--- config.mk ---
export PLATFORM = ihp-sg13g2
export DESIGN_NAME = flash_line_rd
export DESIGN_NICKNAME = d
export VERILOG_FILES = /design/src/rtl/flash_line_rd.sv
export SDC_FILE = /design/constraint.sdc
export NUM_CORES = 1
export LEC_CHECK = 0
export BUFFER_PORTS_ARGS = -buffer_cell sg13g2_buf_4
export CAP_MARGIN = 20
export CORE_MARGIN = 22
export CORE_UTILIZATION = 40
export DETAILED_ROUTE_END_ITERATION = 7
export RECOVER_POWER = 25
export REMOVE_ABC_BUFFERS = 1
export SLEW_MARGIN = 40
export SYNTH_ARGS = -nofsm -noshare
export SYNTH_HDL_FRONTEND = slang
export SYNTH_SLANG_ARGS = --single-unit
--- constraint.sdc ---
create_clock -name clk -period 2.87 [get_ports clk]
set_input_delay 0.1435 -clock clk [delete_from_list [all_inputs] [get_ports clk]]
set_output_delay 0.1435 -clock clk [all_outputs]
set_load 0.005 [all_outputs]
--- src/rtl/flash_line_rd.sv ---
// ============================================================================
// flash_line_rd
// ----------------------------------------------------------------------------
// Flash-side line-fill engine for the instruction cache. A line request
// (20-bit byte address, low 4 bits ignored) is turned into eight consecutive
// 16-bit reads from an external parallel NOR flash. The engine returns the
// line as four 32-bit words, word 0 first, each marked by a one-cycle
// valid pulse.
//
// The engine drives all flash pin timing. Chip-enable and output-enable stay
// low continuously from the first halfword through the last. Each halfword
// access lasts a configurable number of cycles.
//
// Build option:
//   FLASH_PAGE_MODE_EN  When defined, only the first halfword of a burst
//                       waits WAIT_CYC+1 cycles. The remaining seven
//                       halfwords are in-page accesses and wait PAGE_WAIT+1
//                       cycles each. When undefined, PAGE_WAIT is unused.
//
// Parameters:
//   WAIT_CYC   extra wait cycles per halfword access (0..15)
//   PAGE_WAIT  extra wait cycles per in-page halfword (0..15, page mode only)
//
// Ports:
//   clk         in   clock, rising edge
//   reset_n     in   asynchronous active-low reset
//   req         in   line read request (level, sampled only while idle)
//   c_addr      in   [19:0] line byte address, bits [3:0] ignored
//   ack         out  one-cycle pulse, request accepted
//   valid       out  one-cycle pulse per returned 32-bit word
//   data        out  [31:0] returned word, held until the next valid
//   busy        out  high whenever the engine is not idle
//   flash_addr  out  [18:0] halfword address to flash
//   flash_ce_n  out  flash chip enable, active-low
//   flash_oe_n  out  flash output enable, active-low
//   flash_we_n  out  flash write enable, tied high (read-only engine)
//   flash_dq    in   [15:0] flash data bus, sampled synchronously
// ============================================================================
module flash_line_rd #(
    parameter int unsigned WAIT_CYC  = 3,
    parameter int unsigned PAGE_WAIT = 1
) (
    input  logic        clk,
    input  logic        reset_n,
    input  logic        req,
    input  logic [19:0] c_addr,
    output logic        ack,
    output logic        valid,
    output logic [31:0] data,
    output logic        busy,
    output logic [18:0] flash_addr,
    output logic        flash_ce_n,
    output logic        flash_oe_n,
    output logic        flash_we_n,
    input  logic [15:0] flash_dq
);

    // ------------------------------------------------------------------------
    // State encoding
    // ------------------------------------------------------------------------
    localparam logic [1:0] S_IDLE    = 2'd0;
    localparam logic [1:0] S_ACC_LO  = 2'd1;
    localparam logic [1:0] S_ACC_HI  = 2'd2;
    localparam logic [1:0] S_RECOVER = 2'd3;

    // Wait-counter reload values. The counter counts down to zero, so a
    // reload of N makes the access last N+1 cycles. The first halfword of
    // a burst always pays the full random-access wait.
    localparam logic [3:0] FIRST_WAIT = 4'(WAIT_CYC);

`ifdef FLASH_PAGE_MODE_EN
    // The rest of the line lies in the same flash page, so only the
    // shorter in-page wait is needed.
    localparam logic [3:0] NEXT_WAIT = 4'(PAGE_WAIT);
`else
    localparam logic [3:0] NEXT_WAIT = 4'(WAIT_CYC);

    logic [3:0] unused_page_wait;
    assign unused_page_wait = 4'(PAGE_WAIT);
`endif

    // The low nibble of the line address has no effect on the line fetched.
    logic unused_addr_bits;
    assign unused_addr_bits = ^c_addr[3:0];

    // ------------------------------------------------------------------------
    // Registers
    // ------------------------------------------------------------------------
    logic [1:0]  state_q,    state_d;
    logic [15:0] base_q,     base_d;      // line address (c_addr[19:4])
    logic [1:0]  word_cnt_q, word_cnt_d;  // word within the line, wraps 3->0
    logic [3:0]  wait_q,     wait_d;      // cycles left in current halfword
    logic [15:0] lo_half_q,  lo_half_d;   // low halfword of current word
    logic [31:0] data_q,     data_d;
    logic        valid_q,    valid_d;
    logic        ack_q,      ack_d;
    logic [18:0] addr_q,     addr_d;
    logic        ce_n_q,     ce_n_d;
    logic        oe_n_q,     oe_n_d;

    // Last cycle of the current halfword access.
    logic last_cycle;
    assign last_cycle = (wait_q == 4'd0);

    // ------------------------------------------------------------------------
    // Next-state logic
    // ------------------------------------------------------------------------
    always_comb begin
        state_d    = state_q;
        base_d     = base_q;
        word_cnt_d = word_cnt_q;
        wait_d     = wait_q;
        lo_half_d  = lo_half_q;
        data_d     = data_q;
        valid_d    = 1'b0;
        ack_d      = 1'b0;
        addr_d     = addr_q;
        ce_n_d     = ce_n_q;
        oe_n_d     = oe_n_q;

        case (state_q)
            S_IDLE: begin
                word_cnt_d = 2'd0;
                ce_n_d     = 1'b1;
                oe_n_d     = 1'b1;
                if (req) begin
                    base_d  = c_addr[19:4];
                    ack_d   = 1'b1;
                    wait_d  = FIRST_WAIT;
                    // Pins are registered, so the address and strobes for
                    // the first halfword are set up on the accepting edge.
                    addr_d  = {c_addr[19:4], 3'b000};
                    ce_n_d  = 1'b0;
                    oe_n_d  = 1'b0;
                    state_d = S_ACC_LO;
                end
            end

            S_ACC_LO: begin
                if (last_cycle) begin
                    lo_half_d = flash_dq;
                    wait_d    = NEXT_WAIT;
                    addr_d    = {base_q, word_cnt_q, 1'b1};
                    state_d   = S_ACC_HI;
                end else begin
                    wait_d = wait_q - 4'd1;
                end
            end

            S_ACC_HI: begin
                if (last_cycle) begin
                    // The low halfword comes from the lower flash address.
                    data_d     = {flash_dq, lo_half_q};
                    valid_d    = 1'b1;
                    word_cnt_d = word_cnt_q + 2'd1;
                    if (word_cnt_q == 2'd3) begin
                        // Release the flash on the same edge, so the bus
                        // is idle during the recovery cycle.
                        ce_n_d  = 1'b1;
                        oe_n_d  = 1'b1;
                        state_d = S_RECOVER;
                    end else begin
                        // Strobes stay low. Only the address moves to the
                        // next word, with no gap between halfwords.
                        wait_d  = NEXT_WAIT;
                        addr_d  = {base_q, word_cnt_q + 2'd1, 1'b0};
                        state_d = S_ACC_LO;
                    end
                end else begin
                    wait_d = wait_q - 4'd1;
                end
            end

            S_RECOVER: begin
                ce_n_d  = 1'b1;
                oe_n_d  = 1'b1;
                state_d = S_IDLE;
            end

            default: begin
                ce_n_d  = 1'b1;
                oe_n_d  = 1'b1;
                state_d = S_IDLE;
            end
        endcase
    end

    // ------------------------------------------------------------------------
    // State registers
    // ------------------------------------------------------------------------
    always_ff @(posedge clk or negedge reset_n) begin
        if (!reset_n) begin
            state_q    <= S_IDLE;
            base_q     <= 16'd0;
            word_cnt_q <= 2'd0;
            wait_q     <= 4'd0;
            lo_half_q  <= 16'd0;
            data_q     <= 32'd0;
            valid_q    <= 1'b0;
            ack_q      <= 1'b0;
            addr_q     <= 19'd0;
            ce_n_q     <= 1'b1;
            oe_n_q     <= 1'b1;
        end else begin
            state_q    <= state_d;
            base_q     <= base_d;
            word_cnt_q <= word_cnt_d;
            wait_q     <= wait_d;
            lo_half_q  <= lo_half_d;
            data_q     <= data_d;
            valid_q    <= valid_d;
            ack_q      <= ack_d;
            addr_q     <= addr_d;
            ce_n_q     <= ce_n_d;
            oe_n_q     <= oe_n_d;
        end
    end

    // ------------------------------------------------------------------------
    // Outputs
    // ------------------------------------------------------------------------
    assign ack        = ack_q;
    assign valid      = valid_q;
    assign data       = data_q;
    // Decoded from the state register so reset drops it immediately.
    assign busy       = (state_q != S_IDLE);
    assign flash_addr = addr_q;
    assign flash_ce_n = ce_n_q;
    assign flash_oe_n = oe_n_q;
    assign flash_we_n = 1'b1;

endmodule

# --- Word level (Yosys, flattened, before mapping) ---
# Cells that the tools add are included.
classes:
  n_eq_ne: 10
  n_reduce_logical: 14
  n_mux: 25
  addsub: 2
ops:
  columns: ["operator", "n"]
  rows:
  - ["19-bit two-way mux", 4]
  - ["19-bit one-hot mux with 3 select lines", 1]
  - ["4-bit two-way mux", 4]
  - ["4-bit one-hot mux with 3 select lines", 1]
  - ["2-bit two-way mux", 5]
  - ["2-bit != test (second input constant)", 5]
  - ["3-bit AND reduction", 3]
  - ["2-bit one-hot mux with 4 select lines", 1]
  - ["2-bit AND reduction", 4]
  - ["1-bit two-way mux", 7]
  - ["2-bit == test (second input constant)", 3]
  - ["3-bit nonzero test", 2]
  - ["5-bit AND reduction", 1]
  - ["4-bit logical NOT", 1]
  - ["2-bit one-hot mux with 2 select lines", 1]
  - ["2-bit nonzero test", 2]
  - ["4-bit by 1-bit subtractor with 4-bit output (second input constant)", 1]
  - ["3-bit != test (second input constant)", 1]
  - ["1-bit one-hot mux with 3 select lines", 1]
  - ["2-bit by 1-bit adder with 2-bit output (second input constant)", 1]
  - ["2-bit by 1-bit == test with 1-bit output (second input constant)", 1]
  - ["2-bit logical NOT", 1]
word_totals:
  wordCells: 61
  register_bits: 94
  output_inout_bits: 57
  input_bits: 39

# --- Depth between registers and ports, before layout ---
# Gate-level depths: netlist of run 1.
logic_depth:
  word_depth: 4
  ltp_mapped: 7
  mapped_depth_nobuf: 4

# --- Least setup slack after synthesis of run 1 ---
# Ideal clock, no wire load.
synth_path:
  path_kind: "flip-flop to flip-flop"
  start: "register wait_q[0]"
  end: "register addr_q[10], in the netlist flash_addr[10]"
  path_buffers: 3
  setup_time_ps: 128
  synth_period_minus_slack_ps: 1046
  stages_incl_launch_ff: 7
  arrival_time_ps: 918
  required_time_ps: 2742
  path_slack_ps: 1824
  cell_sequence: "dfrbpq_1 -> or4_2 -> buf_2 -> a21o_1 -> buf_4 -> buf_8 -> a22oi_1"
synth_between:
  elab_chain_len: 3
  elab_cells_between_ends: 4
  classes_between: "eq/ne (2); reduce/logical (2)"
synth_rtl:
  columns: ["item", "line", "rtl"]
  rows:
  - ["from (decl)", "92", "logic [3:0] wait_q, wait_d;"]
  - ["from (signal assigned)", "208", "wait_q <= wait_d;"]
  - ["4-bit logical NOT *", "103", "assign last_cycle = (wait_q == 4'd0);"]
  - ["2-bit != test (no source line)", null, null]
  - ["5-bit AND reduction (no source line) *", null, null]
  - ["to (signal assigned)", "213", "addr_q <= addr_d;"]
  - ["to (decl)", "97", "logic [18:0] addr_q, addr_d;"]
# Every way passes the cells marked *; elsewhere a longest branch is shown, timed or not.
# A chain may end at the register's enable or synchronous reset.

# --- Worst setup path in the final report of run 1 ---
layout_path:
  start: "register state_q[1]"
  end: "register data_q[18], in the netlist data[18]"
layout_between:
  elab_chain_len: 2
layout_rtl:
  columns: ["item", "line", "rtl"]
  rows:
  - ["from (decl)", "89", "logic [1:0] state_q, state_d;"]
  - ["from (signal assigned)", "205", "state_q <= state_d;"]
  - ["2-bit == test", "121", "case (state_q)"]
  - ["2-bit AND reduction (no source line)", null, null]
  - ["to (signal assigned)", "210", "data_q <= data_d;"]
  - ["to (decl)", "94", "logic [31:0] data_q, data_d;"]
# No other way between the ends.

==> results by group, run 1 <==
Power
  • Power Density: slightly above 500 nW/um^2
  • Switching Fraction: 21.7%
  • Sequential share of power: 57.3%
  • Psw: ~1100 uW
  • Share of total power in the clock network: around 15%
  • Largest vdd supply drop: slightly above 9000 uV
  • Pint: ~3900 uW
  • Power share of the combinational group: approximately 28%
  • Lkg Pwr: 0.599 uW
  • Tot Pwr: between 4000 and 5000 uW

Critical path
  • Critical Path AT: 1760 ps
  • Crit-path max FO: 8
  • R2r startpoint: state_q[1]
  • CP Launch Type: register
  • Crit path required time: between 3000 and 4000 ps
  • Flop2flop setup slack: about 1300 ps
  • Reg2reg path depth: 7
  • FF-to-FF End: data[18]
  • Setup crit start: state_q[1]
  • Critical path capture point type: register
  • WS Path Type: reg2reg

Floorplanning
  • Num tapcells: 0
  • Starting Density: approximately two fifths
  • Die H: 180 um
  • DIE AREA: 32,300 sq um
  • FP Rows: 35
  • CORE AREA: approximately 18,000 sq um
  • Die width: between 150 and 200 um
  • # IOs: 96

Final layout
  • Commonest non-fill, non-tap cell in the layout: dfrbpq_1
  • Antenna diode count: 0
  • Number of fill cells: between 900 and 1,000
  • Final nets: 513
  • Fin cells: 474
  • Area growth syn-to-layout: 29.8%
  • Commonest cells after routing, fill and taps aside: 94 x dfrbpq_1, 65 x mux2_1, 57 x buf_4
  • Share of layout cells above drive strength 1: roughly 18%

Timing
  • Final Setup Violations: 0
  • Max-slew violations: 0
  • Fmax: around 0.65 GHz
  • Max-fanout violation count: 1
  • Relative slew slack: between 80% and 90%
  • Least-Margin Pin Slew: roughly 290 ps
  • Setup TNS Final: 0 ps
  • RSZ-0062 raised after global routing: false
  • Fin crit period: between 1500 and 2000 ps
  • Final worst path period share: around 53%
  • Hold Vio Cnt, Final: 0
  • Hold_ws: about 70 ps
  • Fin Clk Skew: 5.58 ps
  • Setup ws final: ~1300 ps

Clock tree
  • Number of buffers created by CTS: 17
  • CTS tree: built
  • Clk slew on worst S/H paths: 40 ps
  • Clock sink total: 94
  • Clock tree buffer depth: 2
  • Htree depth: 4
  • Root Driver: buf_4
  • Clk Latency, worst-skew pair: roughly 340 ps

Place
  • Worst slack, placed: approximately 1300 ps
  • Post-Place Cells: 422
  • I/O Buffers: 90
  • Routability cong.: between 0.5 and 0.6
  • Dpl hpwl: about 10,000 um

Yosys
  • Synthesized flop and latch total: 94
  • Sequential-to-total area share from yosys stat: a little over three fifths
  • Post-synth cell types: 30
  • Synthesized cell area: roughly 7400 sq um
  • Synth warn: 1
  • Avg Inst Size Synth: ~23 sq um
  • Mapped Cells: roughly 320
  • Top FF cell, synth: dfrbpq_1

Routing
  • DRC viols: 0
  • Vias post-DR: 2,767
  • Wire per inst: ~28 um
  • Vias/cell: slightly below 6
  • ANT nets after route: 0
  • First-pass DRT Iterations: 4
  • Final wirelength: 13,300 um
  • 1st-iter DRT viols: 144

Global route
  • Global router's overall resource usage: around 5.6%
  • Vias in the first global route: 3,057
  • Largest net degree at the start of global routing: 17
  • Grt total ovfl: 0
  • First-pass GRT wire length: about 20,000 um
  • Initial antenna violation count: 0

Job
  • Max-Cap Viols: 0

Min path
  • Min-delay worst type: in2reg
  • Hold Crit Endpoint: flash_oe_n
  • Hold path start: req
  • Min-Delay Path Depth: 3

Status
  • Outcome: finished, violations left
  • Failing checks: fanout limit
## synthesized netlist by cell type (5+ instances only)
cell	n	share of area (%)
buf_8	6	1.9
nand2_1	7	0.69
buf_2	7	0.86
nor3_1	6	0.74
inv_1	23	1.7
a21oi_1	6	0.74
buf_4	5	0.98
nor2_1	5	0.49
dfrbpq_1	94	62
a21o_1	6	1.0
mux2_1	65	16
a22oi_1	18	2.6
or2_1	16	2.0
o21ai_1	24	3.0
## per-stage QoR
| stage | utilization (%) | instance area, sq um |
|---|---|---|
| 6_report | 53.4 | 9570 |
| 3_5_place_dp | 48.3 | 8640 |
| 3_3_place_gp | 48.3 | 8640 |
| 4_1_cts | 53.3 | 9550 |
| 2_1_floorplan | - | 7080 |
| 5_1_grt | 53.4 | 9570 |
## power by group through the flow
stage / Combinational (uW) / Sequential (uW) / Clock, uW
3_5_place_dp: 1390 / 2870 / 0
5_1_grt: 1510 / 2870 / 798
6_report: 1370 / 2830 / 738
3_3_place_gp: 1370 / 2860 / 0
2_1_floorplan: 695 / 2820 / 0
4_1_cts: 1430 / 2850 / 756
## sequential cells by signal, indices dropped and copies added (netlist names)
signal	count
flash_oe_n	1
word_cnt_q	2
lo_half_q	16
flash_addr	19
ack	1
valid	1
base_q	16
wait_q	4
state_q	2
data	32
## worst max path at each step
| stage | to |
|---|---|
| after floorplan | data[1] |
| after detailed placement | lo_half_q[10] |
| final | data[18] |
| after global placement | data[30] |
| after global routing | flash_addr[7] |
| after CTS | lo_half_q[10] |
## metal layers
metal	up-vias	wire (um)	GRT usage (%)
Metal1	1482	-	-
Metal2	1261	6620	12.9
Metal3	20	6600	9.89
Metal4	4	41	0
Metal5	-	12	0
## cell families after synthesis
| logic type | after synthesis | synth area share (%) |
|---|---|---|
| flip-flops | 94 | 62.4 |
| multiplexers | 69 | 17.1 |
| AO/OA/AOI/OAI | 55 | 7.57 |
| AND/OR/NAND/NOR | 51 | 6.47 |
| buffers and inverters | 44 | 5.76 |
| XOR/XNOR | 3 | 0.590 |
| other | 1 | 0.0984 |
## cell type report
cell class	count	area [sq um]	share of cell area [%]
clock buffers	17	392	4.09
clock inverters	2	10.9	0.114
inverters	23	125	1.31
multi-input cells	178	2340	24.4
flip-flops and latches	94	4600	48.1
tie cells	1	7.26	0.0758
repair buffers	159	2090	21.9
## critical path: stages, from the launching register on
cell      delay, ps
dfrbpq_1        230
buf_1           160
nor2b_2         170
nand2_2         100
buf_1           180
buf_1           200
buf_1           210
mux2_1          180
## repair_timing
| item | in CTS | in global routing |
|---|---|---|
| endpoints found under the hold margin | 38 | 4 |
| setup buffers | 0 | 0 |
| hold buffers | 31 | 2 |
| gates resized for setup | 0 | 0 |
(Power assumes the default switching activity.)
==> inputs of run 2 (changes only) <==
--- a/config.mk
+++ b/config.mk
@@ -10,6 +10,7 @@
 export CORE_MARGIN = 22
 export CORE_UTILIZATION = 40
 export DETAILED_ROUTE_END_ITERATION = 7
+export PLACE_DENSITY = 0.65
 export RECOVER_POWER = 25
 export REMOVE_ABC_BUFFERS = 1
 export SLEW_MARGIN = 40
==> constraint.sdc (replaced) <==
create_clock -name clk -period 1.4 [get_ports clk]
set_input_delay 0.07 -clock clk [delete_from_list [all_inputs] [get_ports clk]]
set_output_delay 0.07 -clock clk [all_outputs]
set_load 0.005 [all_outputs]
==> run 2 against run 1 <==
Compared with the run above: the run still ends with fanout limit unresolved; via count rose by 0.90%; global-route usage rose by 0.22 points; final cell count rose by 2.5%; hold slack improved by 230 ps; routed wire length rose by 3.4%; core utilization rose by 0.51 points; sequential share of layout area fell by 0.45 points; sequential power rose by 100%; clock skew fell by 1.8 ps; power rose by 110%; first-iteration DRC count fell by 44%; die area did not move; largest cell class unchanged.
==> results by group, run 2 (synthesis gave the netlist of run 1 again) <==
Routing
  • First-pass DRT Iterations: 4
  • ANT nets after route: 0
  • DRC viols: 0
  • Wire per inst: about 28 um
  • Final wirelength: ~14,000 um
  • Vias/cell: approximately 5.7
  • 1st-iter DRT viols: 81
  • Vias post-DR: 2,792

Critical path
  • WS Path Type: reg2reg
  • CP delay by family, top: buffers and inverters
  • CP peak stage delay: ~230 ps
  • CP Launch Type: register
  • Crit path buf inv count: 2
  • Slowest cell on crit path: dfrbpq_1
  • Crit path required time: around 1600 ps
  • Critical path capture point type: register
  • Most used cell, CP: buf_1
  • Critical Path AT: 1460 ps
  • CP cell instances: nor4_2 > buf_1 > nand2_2 > buf_1 > o21ai_1 > a22oi_1
  • Crit-path max FO: 8

Clock tree
  • Clk Latency, worst-skew pair: about 330 ps
  • Number of buffers created by CTS: 17
  • Clk slew on worst S/H paths: 40 ps
  • CTS tree: built
  • Root Driver: buf_4
  • Hold buffers post-CTS: 34
  • Htree depth: 4
  • Clock tree buffer depth: 2
  • Clock sink total: between 90 and 100
  • Postcts setup bufs: 0
  • Post-CTS Resized: 0

Timing
  • Hold Vio Cnt, Final: 0
  • Final worst path period share: 90.2%
  • Max-slew violations: 0
  • Relative slew slack: 87.4%
  • Final Setup Violations: 0
  • Fmax: roughly 0.79 GHz
  • RSZ-0062 raised after global routing: false
  • Fin Clk Skew: around 3.7 ps
  • Max-fanout violation count: 1
  • Fin crit period: roughly 1300 ps
  • Least-Margin Pin Slew: 315 ps

Final layout
  • Final Instance Area: a little under 10,000 sq um
  • Share of layout cells above drive strength 1: a little under a fifth
  • Commonest non-fill, non-tap cell in the layout: dfrbpq_1
  • Area growth syn-to-layout: 31.0%
  • Fin cells: 486
  • Final nets: roughly 530
  • Commonest cells after routing, fill and taps aside: 94 x dfrbpq_1, 65 x mux2_1, 61 x buf_4
  • Largest register FFs: 32
  • Antenna diode count: 0
  • Final Core Density: a little over half

Place
  • Placement Cell Area: between 8000 and 9000 sq um
  • Post-Place Cells: around 430
  • I/O Buffers: 90
  • Dpl hpwl: about 11,000 um
  • Routability cong.: roughly 0.53

Floorplanning
  • CORE AREA: approximately 18,000 sq um
  • FP Rows: 35
  • Die H: between 150 and 200 um
  • # IOs: 96
  • Starting Density: approximately two fifths
  • DIE AREA: between 30,000 and 40,000 sq um
  • Die width: between 150 and 200 um
  • Num tapcells: 0

Global route
  • Grt peak-use layer: Metal2
  • Largest net degree at the start of global routing: 17
  • Metal4 Use GR: 0.0429%
  • GRT Metal2 Usage: approximately an eighth
  • Initial antenna violation count: 0
  • Global router's overall resource usage: around 5.8%
  • Grt total ovfl: 0
  • First-pass GRT wire length: 21,100 um
  • Vias in the first global route: ~3,200
  • GRT Metal3 Usage: 10.5%

Status
  • Outcome: finished, violations left
  • Failing checks: fanout limit

Power
  • Power Density: ~1100 nW/um^2
  • Largest vdd supply drop: roughly 6800 uV
  • Lkg Pwr: roughly 0.59 uW

Min path
  • Min-delay worst type: reg2reg

Job
  • Max-Cap Viols: 0
## run 2: cell types whose count changed in the layout (fill, tap and decap cells not counted)
cell,before,now
buf_4,57,61
dlygate4sd2_1,32,26
buf_1,38,46
buf_2,0,5
dlygate4sd3_1,33,34
## run 2: final timing paths
kind / start / end / slack [ps] / depth (start not counted)
worst max-delay path: wait_q[1] / flash_addr[6] / 140 / 6
worst min-delay path: flash_addr[14] / flash_addr[14] / 300 / 2
worst max register to register: wait_q[1] / flash_addr[6] / 140 / 6
worst min register to register: flash_addr[14] / flash_addr[14] / 300 / 2
max in group asynchronous: reset_n / word_cnt_q[0] / 460 / 4
min in group asynchronous: reset_n / base_q[3] / 450 / 2
## run 2: where the power goes
part | switching, uW | internal [uW]
Combinational | 1150 | 1720
Clock | 646 | 866
Sequential | 437 | 5360
Total | 2230 | 7940
## run 2: worst register-to-register path, stage by stage, from the launching register on
cell,delay [ps]
dfrbpq_1,230
nor4_2,210
buf_1,210
nand2_2,80
buf_1,160
o21ai_1,140
a22oi_1,80
## run 2: layer usage
layer   wire length (um)  part of all wire, %
Metal2              6740                   49
Metal3              6920                   50
Metal4                65                 0.47
Metal5                 0                    0
## run 2: cell type report
type	count	area, sq um
clock buffer	17	392
clock inverter	2	10.9
fill	958	8250
inverter	23	125
multi-input combinational	178	2340
sequential	94	4600
tie	1	7.26
timing repair buffer	171	2180
## run 2: metrics by stage
stage               hold WS [ps]  power [uW]  setup TNS [ps]  setup slack [ps]
finish                       297       10200               0               138
global route                 289       10700               0              30.9
CTS                          295       10400               0               135
detailed placement           269        8800               0               135
global placement             268        8710               0               137
floorplan                    167        7200           -5400              -142
==> inputs of run 3 (changes only) <==
--- a/config.mk
+++ b/config.mk
@@ -7,13 +7,12 @@
 export LEC_CHECK = 0
 export BUFFER_PORTS_ARGS = -buffer_cell sg13g2_buf_4
 export CAP_MARGIN = 20
-export CORE_MARGIN = 22
-export CORE_UTILIZATION = 40
+export CORE_MARGIN = 20
+export CORE_UTILIZATION = 25
 export DETAILED_ROUTE_END_ITERATION = 7
-export PLACE_DENSITY = 0.65
 export RECOVER_POWER = 25
 export REMOVE_ABC_BUFFERS = 1
-export SLEW_MARGIN = 40
+export SLEW_MARGIN = 10
 export SYNTH_ARGS = -nofsm -noshare
 export SYNTH_HDL_FRONTEND = slang
 export SYNTH_SLANG_ARGS = --single-unit
==> run 3 against run 2 <==
Compared with the run above: the flow still finishes with violations (fanout limit); power rose by 11%; clock skew grew 2.3 ps; combinational power increased by 2%; routed wire length grew 5.4%; via count increased by 0.32%; critical path depth shrank 1; count of clock-buffer cells in the layout stayed put; register-to-register slack about the same; hold slack lost 270 ps; critical path type unchanged; largest power group unchanged.
==> results by group, run 3 (synthesis gave the netlist of run 1 again) <==
Routing
  • DRC viols: 0
  • ANT nets after route: 0
  • Vias/cell: around 5.8
  • Final wirelength: 14,500 um
  • 1st-iter DRT viols: 86
  • First-pass DRT Iterations: 4
  • Vias post-DR: 2,801
  • Wire per inst: just under 30 um

Floorplanning
  • Starting Density: approximately a quarter
  • # IOs: 96
  • CORE AREA: around 29,000 sq um
  • Die H: roughly 210 um
  • Die width: about 210 um
  • Num tapcells: 0
  • FP Rows: 44
  • DIE AREA: between 40,000 and 50,000 sq um

Clock tree
  • CTS tree: built
  • Clock sink total: 94
  • Clk slew on worst S/H paths: around 30 ps
  • Hold buffers post-CTS: 32
  • Post-CTS Resized: 0
  • Postcts setup bufs: 0
  • Clock tree buffer depth: 2
  • Htree depth: 4
  • Clk Latency, worst-skew pair: about 300 ps
  • Number of buffers created by CTS: 17
  • Root Driver: buf_8

Timing
  • Hold Vio Cnt, Final: 0
  • Max-slew violations: 0
  • Fin crit period: between 1000 and 1500 ps
  • Relative slew slack: a little under nine tenths
  • Setup TNS Final: 0 ps
  • Final worst path period share: between 80% and 90%
  • Max-fanout violation count: 1
  • Hold_ws: between 20 and 30 ps
  • Fmax: roughly 0.8 GHz
  • Fin Clk Skew: ~6.0 ps
  • Final Setup Violations: 0
  • RSZ-0062 raised after global routing: false
  • Least-Margin Pin Slew: ~350 ps

Global route
  • GRT Metal3 Usage: between 7 and 8%
  • Largest net degree at the start of global routing: 17
  • GRT Metal2 Usage: between 10% and 20%
  • Global router's overall resource usage: around 4.4%
  • First-pass GRT wire length: roughly 22,000 um
  • Grt peak-use layer: Metal2
  • Initial antenna violation count: 0
  • Grt total ovfl: 0
  • Vias in the first global route: around 3,200
  • Metal4 Use GR: 0%

Critical path
  • CP cell instances: nor3_1 > a21o_1 > a21o_1 > buf_2 > a22oi_1
  • CP delay by family, top: compound AO/OA/AOI/OAI gates
  • Crit path required time: about 1600 ps
  • CP peak stage delay: ~260 ps
  • Slowest cell on crit path: dfrbpq_1
  • Critical Path AT: between 1000 and 1500 ps
  • R2r startpoint: state_q[1]
  • Setup crit start: state_q[1]
  • CP Launch Type: register
  • Crit path buf inv count: 1
  • WS Path Type: reg2reg
  • Most used cell, CP: a21o_1
  • Crit-path max FO: 8
  • Critical path capture point type: register

Final layout
  • Area occupied by multi-input gates: roughly 2300 sq um
  • Commonest non-fill, non-tap cell in the layout: dfrbpq_1
  • Fin cells: 487
  • Sequential Area: roughly 4600 sq um
  • Antenna diode count: 0
  • Area growth syn-to-layout: 36.6%
  • Number of fill cells: around 1,700
  • Final nets: 526
  • Share of layout cells above drive strength 1: between 10% and 20%
  • Final Core Density: between 30% and 40%
  • Commonest cells after routing, fill and taps aside: 94 x dfrbpq_1, 65 x mux2_1, 62 x buf_4
  • Largest register FFs: 32

Power
  • Power Density: around 1100 nW/um^2
  • Largest vdd supply drop: roughly 14,000 uV
  • Lkg Pwr: between 1 and 1.5 uW

Place
  • Routability cong.: ~0.54
  • I/O Buffers: 90
  • Dpl hpwl: ~11,000 um
  • Post-Place Cells: 435

Min path
  • Hold path start: req
  • Min-delay worst type: in2reg

Status
  • Outcome: finished, violations left
  • Failing checks: fanout limit

Job
  • Max-Cap Viols: 0
[run 3: layer usage]
layer,share of wire (%),routed length (um),vias to the layer above
Metal3,49,7110,13
Metal5,0,0,-
Metal2,51,7310,1284
Metal4,0.35,50,0
Metal1,-,-,1504
[run 3: path summary, 6_finish.rpt]
check / slack (ps) / cells past startpoint / endpoint
setup reg to reg: 150 / 5 / flash_addr[13]
hold reg to reg: 290 / 2 / flash_addr[16]
min in group asynchronous: 540 / 2 / base_q[1]
setup / recovery: 150 / 5 / flash_addr[13]
hold / removal: 30 / 3 / flash_oe_n
max in group asynchronous: 360 / 4 / data[27]
[run 3: tightest hold or removal path, stage by stage]
cell and delay, ps:
buf_4 70, nand2_1 80, nand2_1 60
[run 3: through the flow]
stage / power [uW] / instance area [sq um] / setup slack (ps)
3_5_place_dp: 8880 / 8790 / 141
6_report: 11200 / 10100 / 152
4_1_cts: 11500 / 10100 / 148
2_1_floorplan: 7200 / 7080 / -142
5_1_grt: 11800 / 10100 / 34.2
3_3_place_gp: 8800 / 8790 / 195
[run 3: layout make-up]
cell class / instances / area share, %
clock buffers: 17 / 7.44
clock inverters: 2 / 0.108
inverters: 23 / 1.24
multi-input cells: 178 / 23.2
flip-flops and latches: 94 / 45.7
tie cells: 1 / 0.0721
repair buffers: 172 / 22.2
[run 3: power by group]
part / total [uW] / switching [uW] / internal (uW)
Combinational: 2920 / 1160 / 1760
Clock: 2510 / 793 / 1710
Sequential: 5810 / 452 / 5360
Total: 11200 / 2410 / 8840
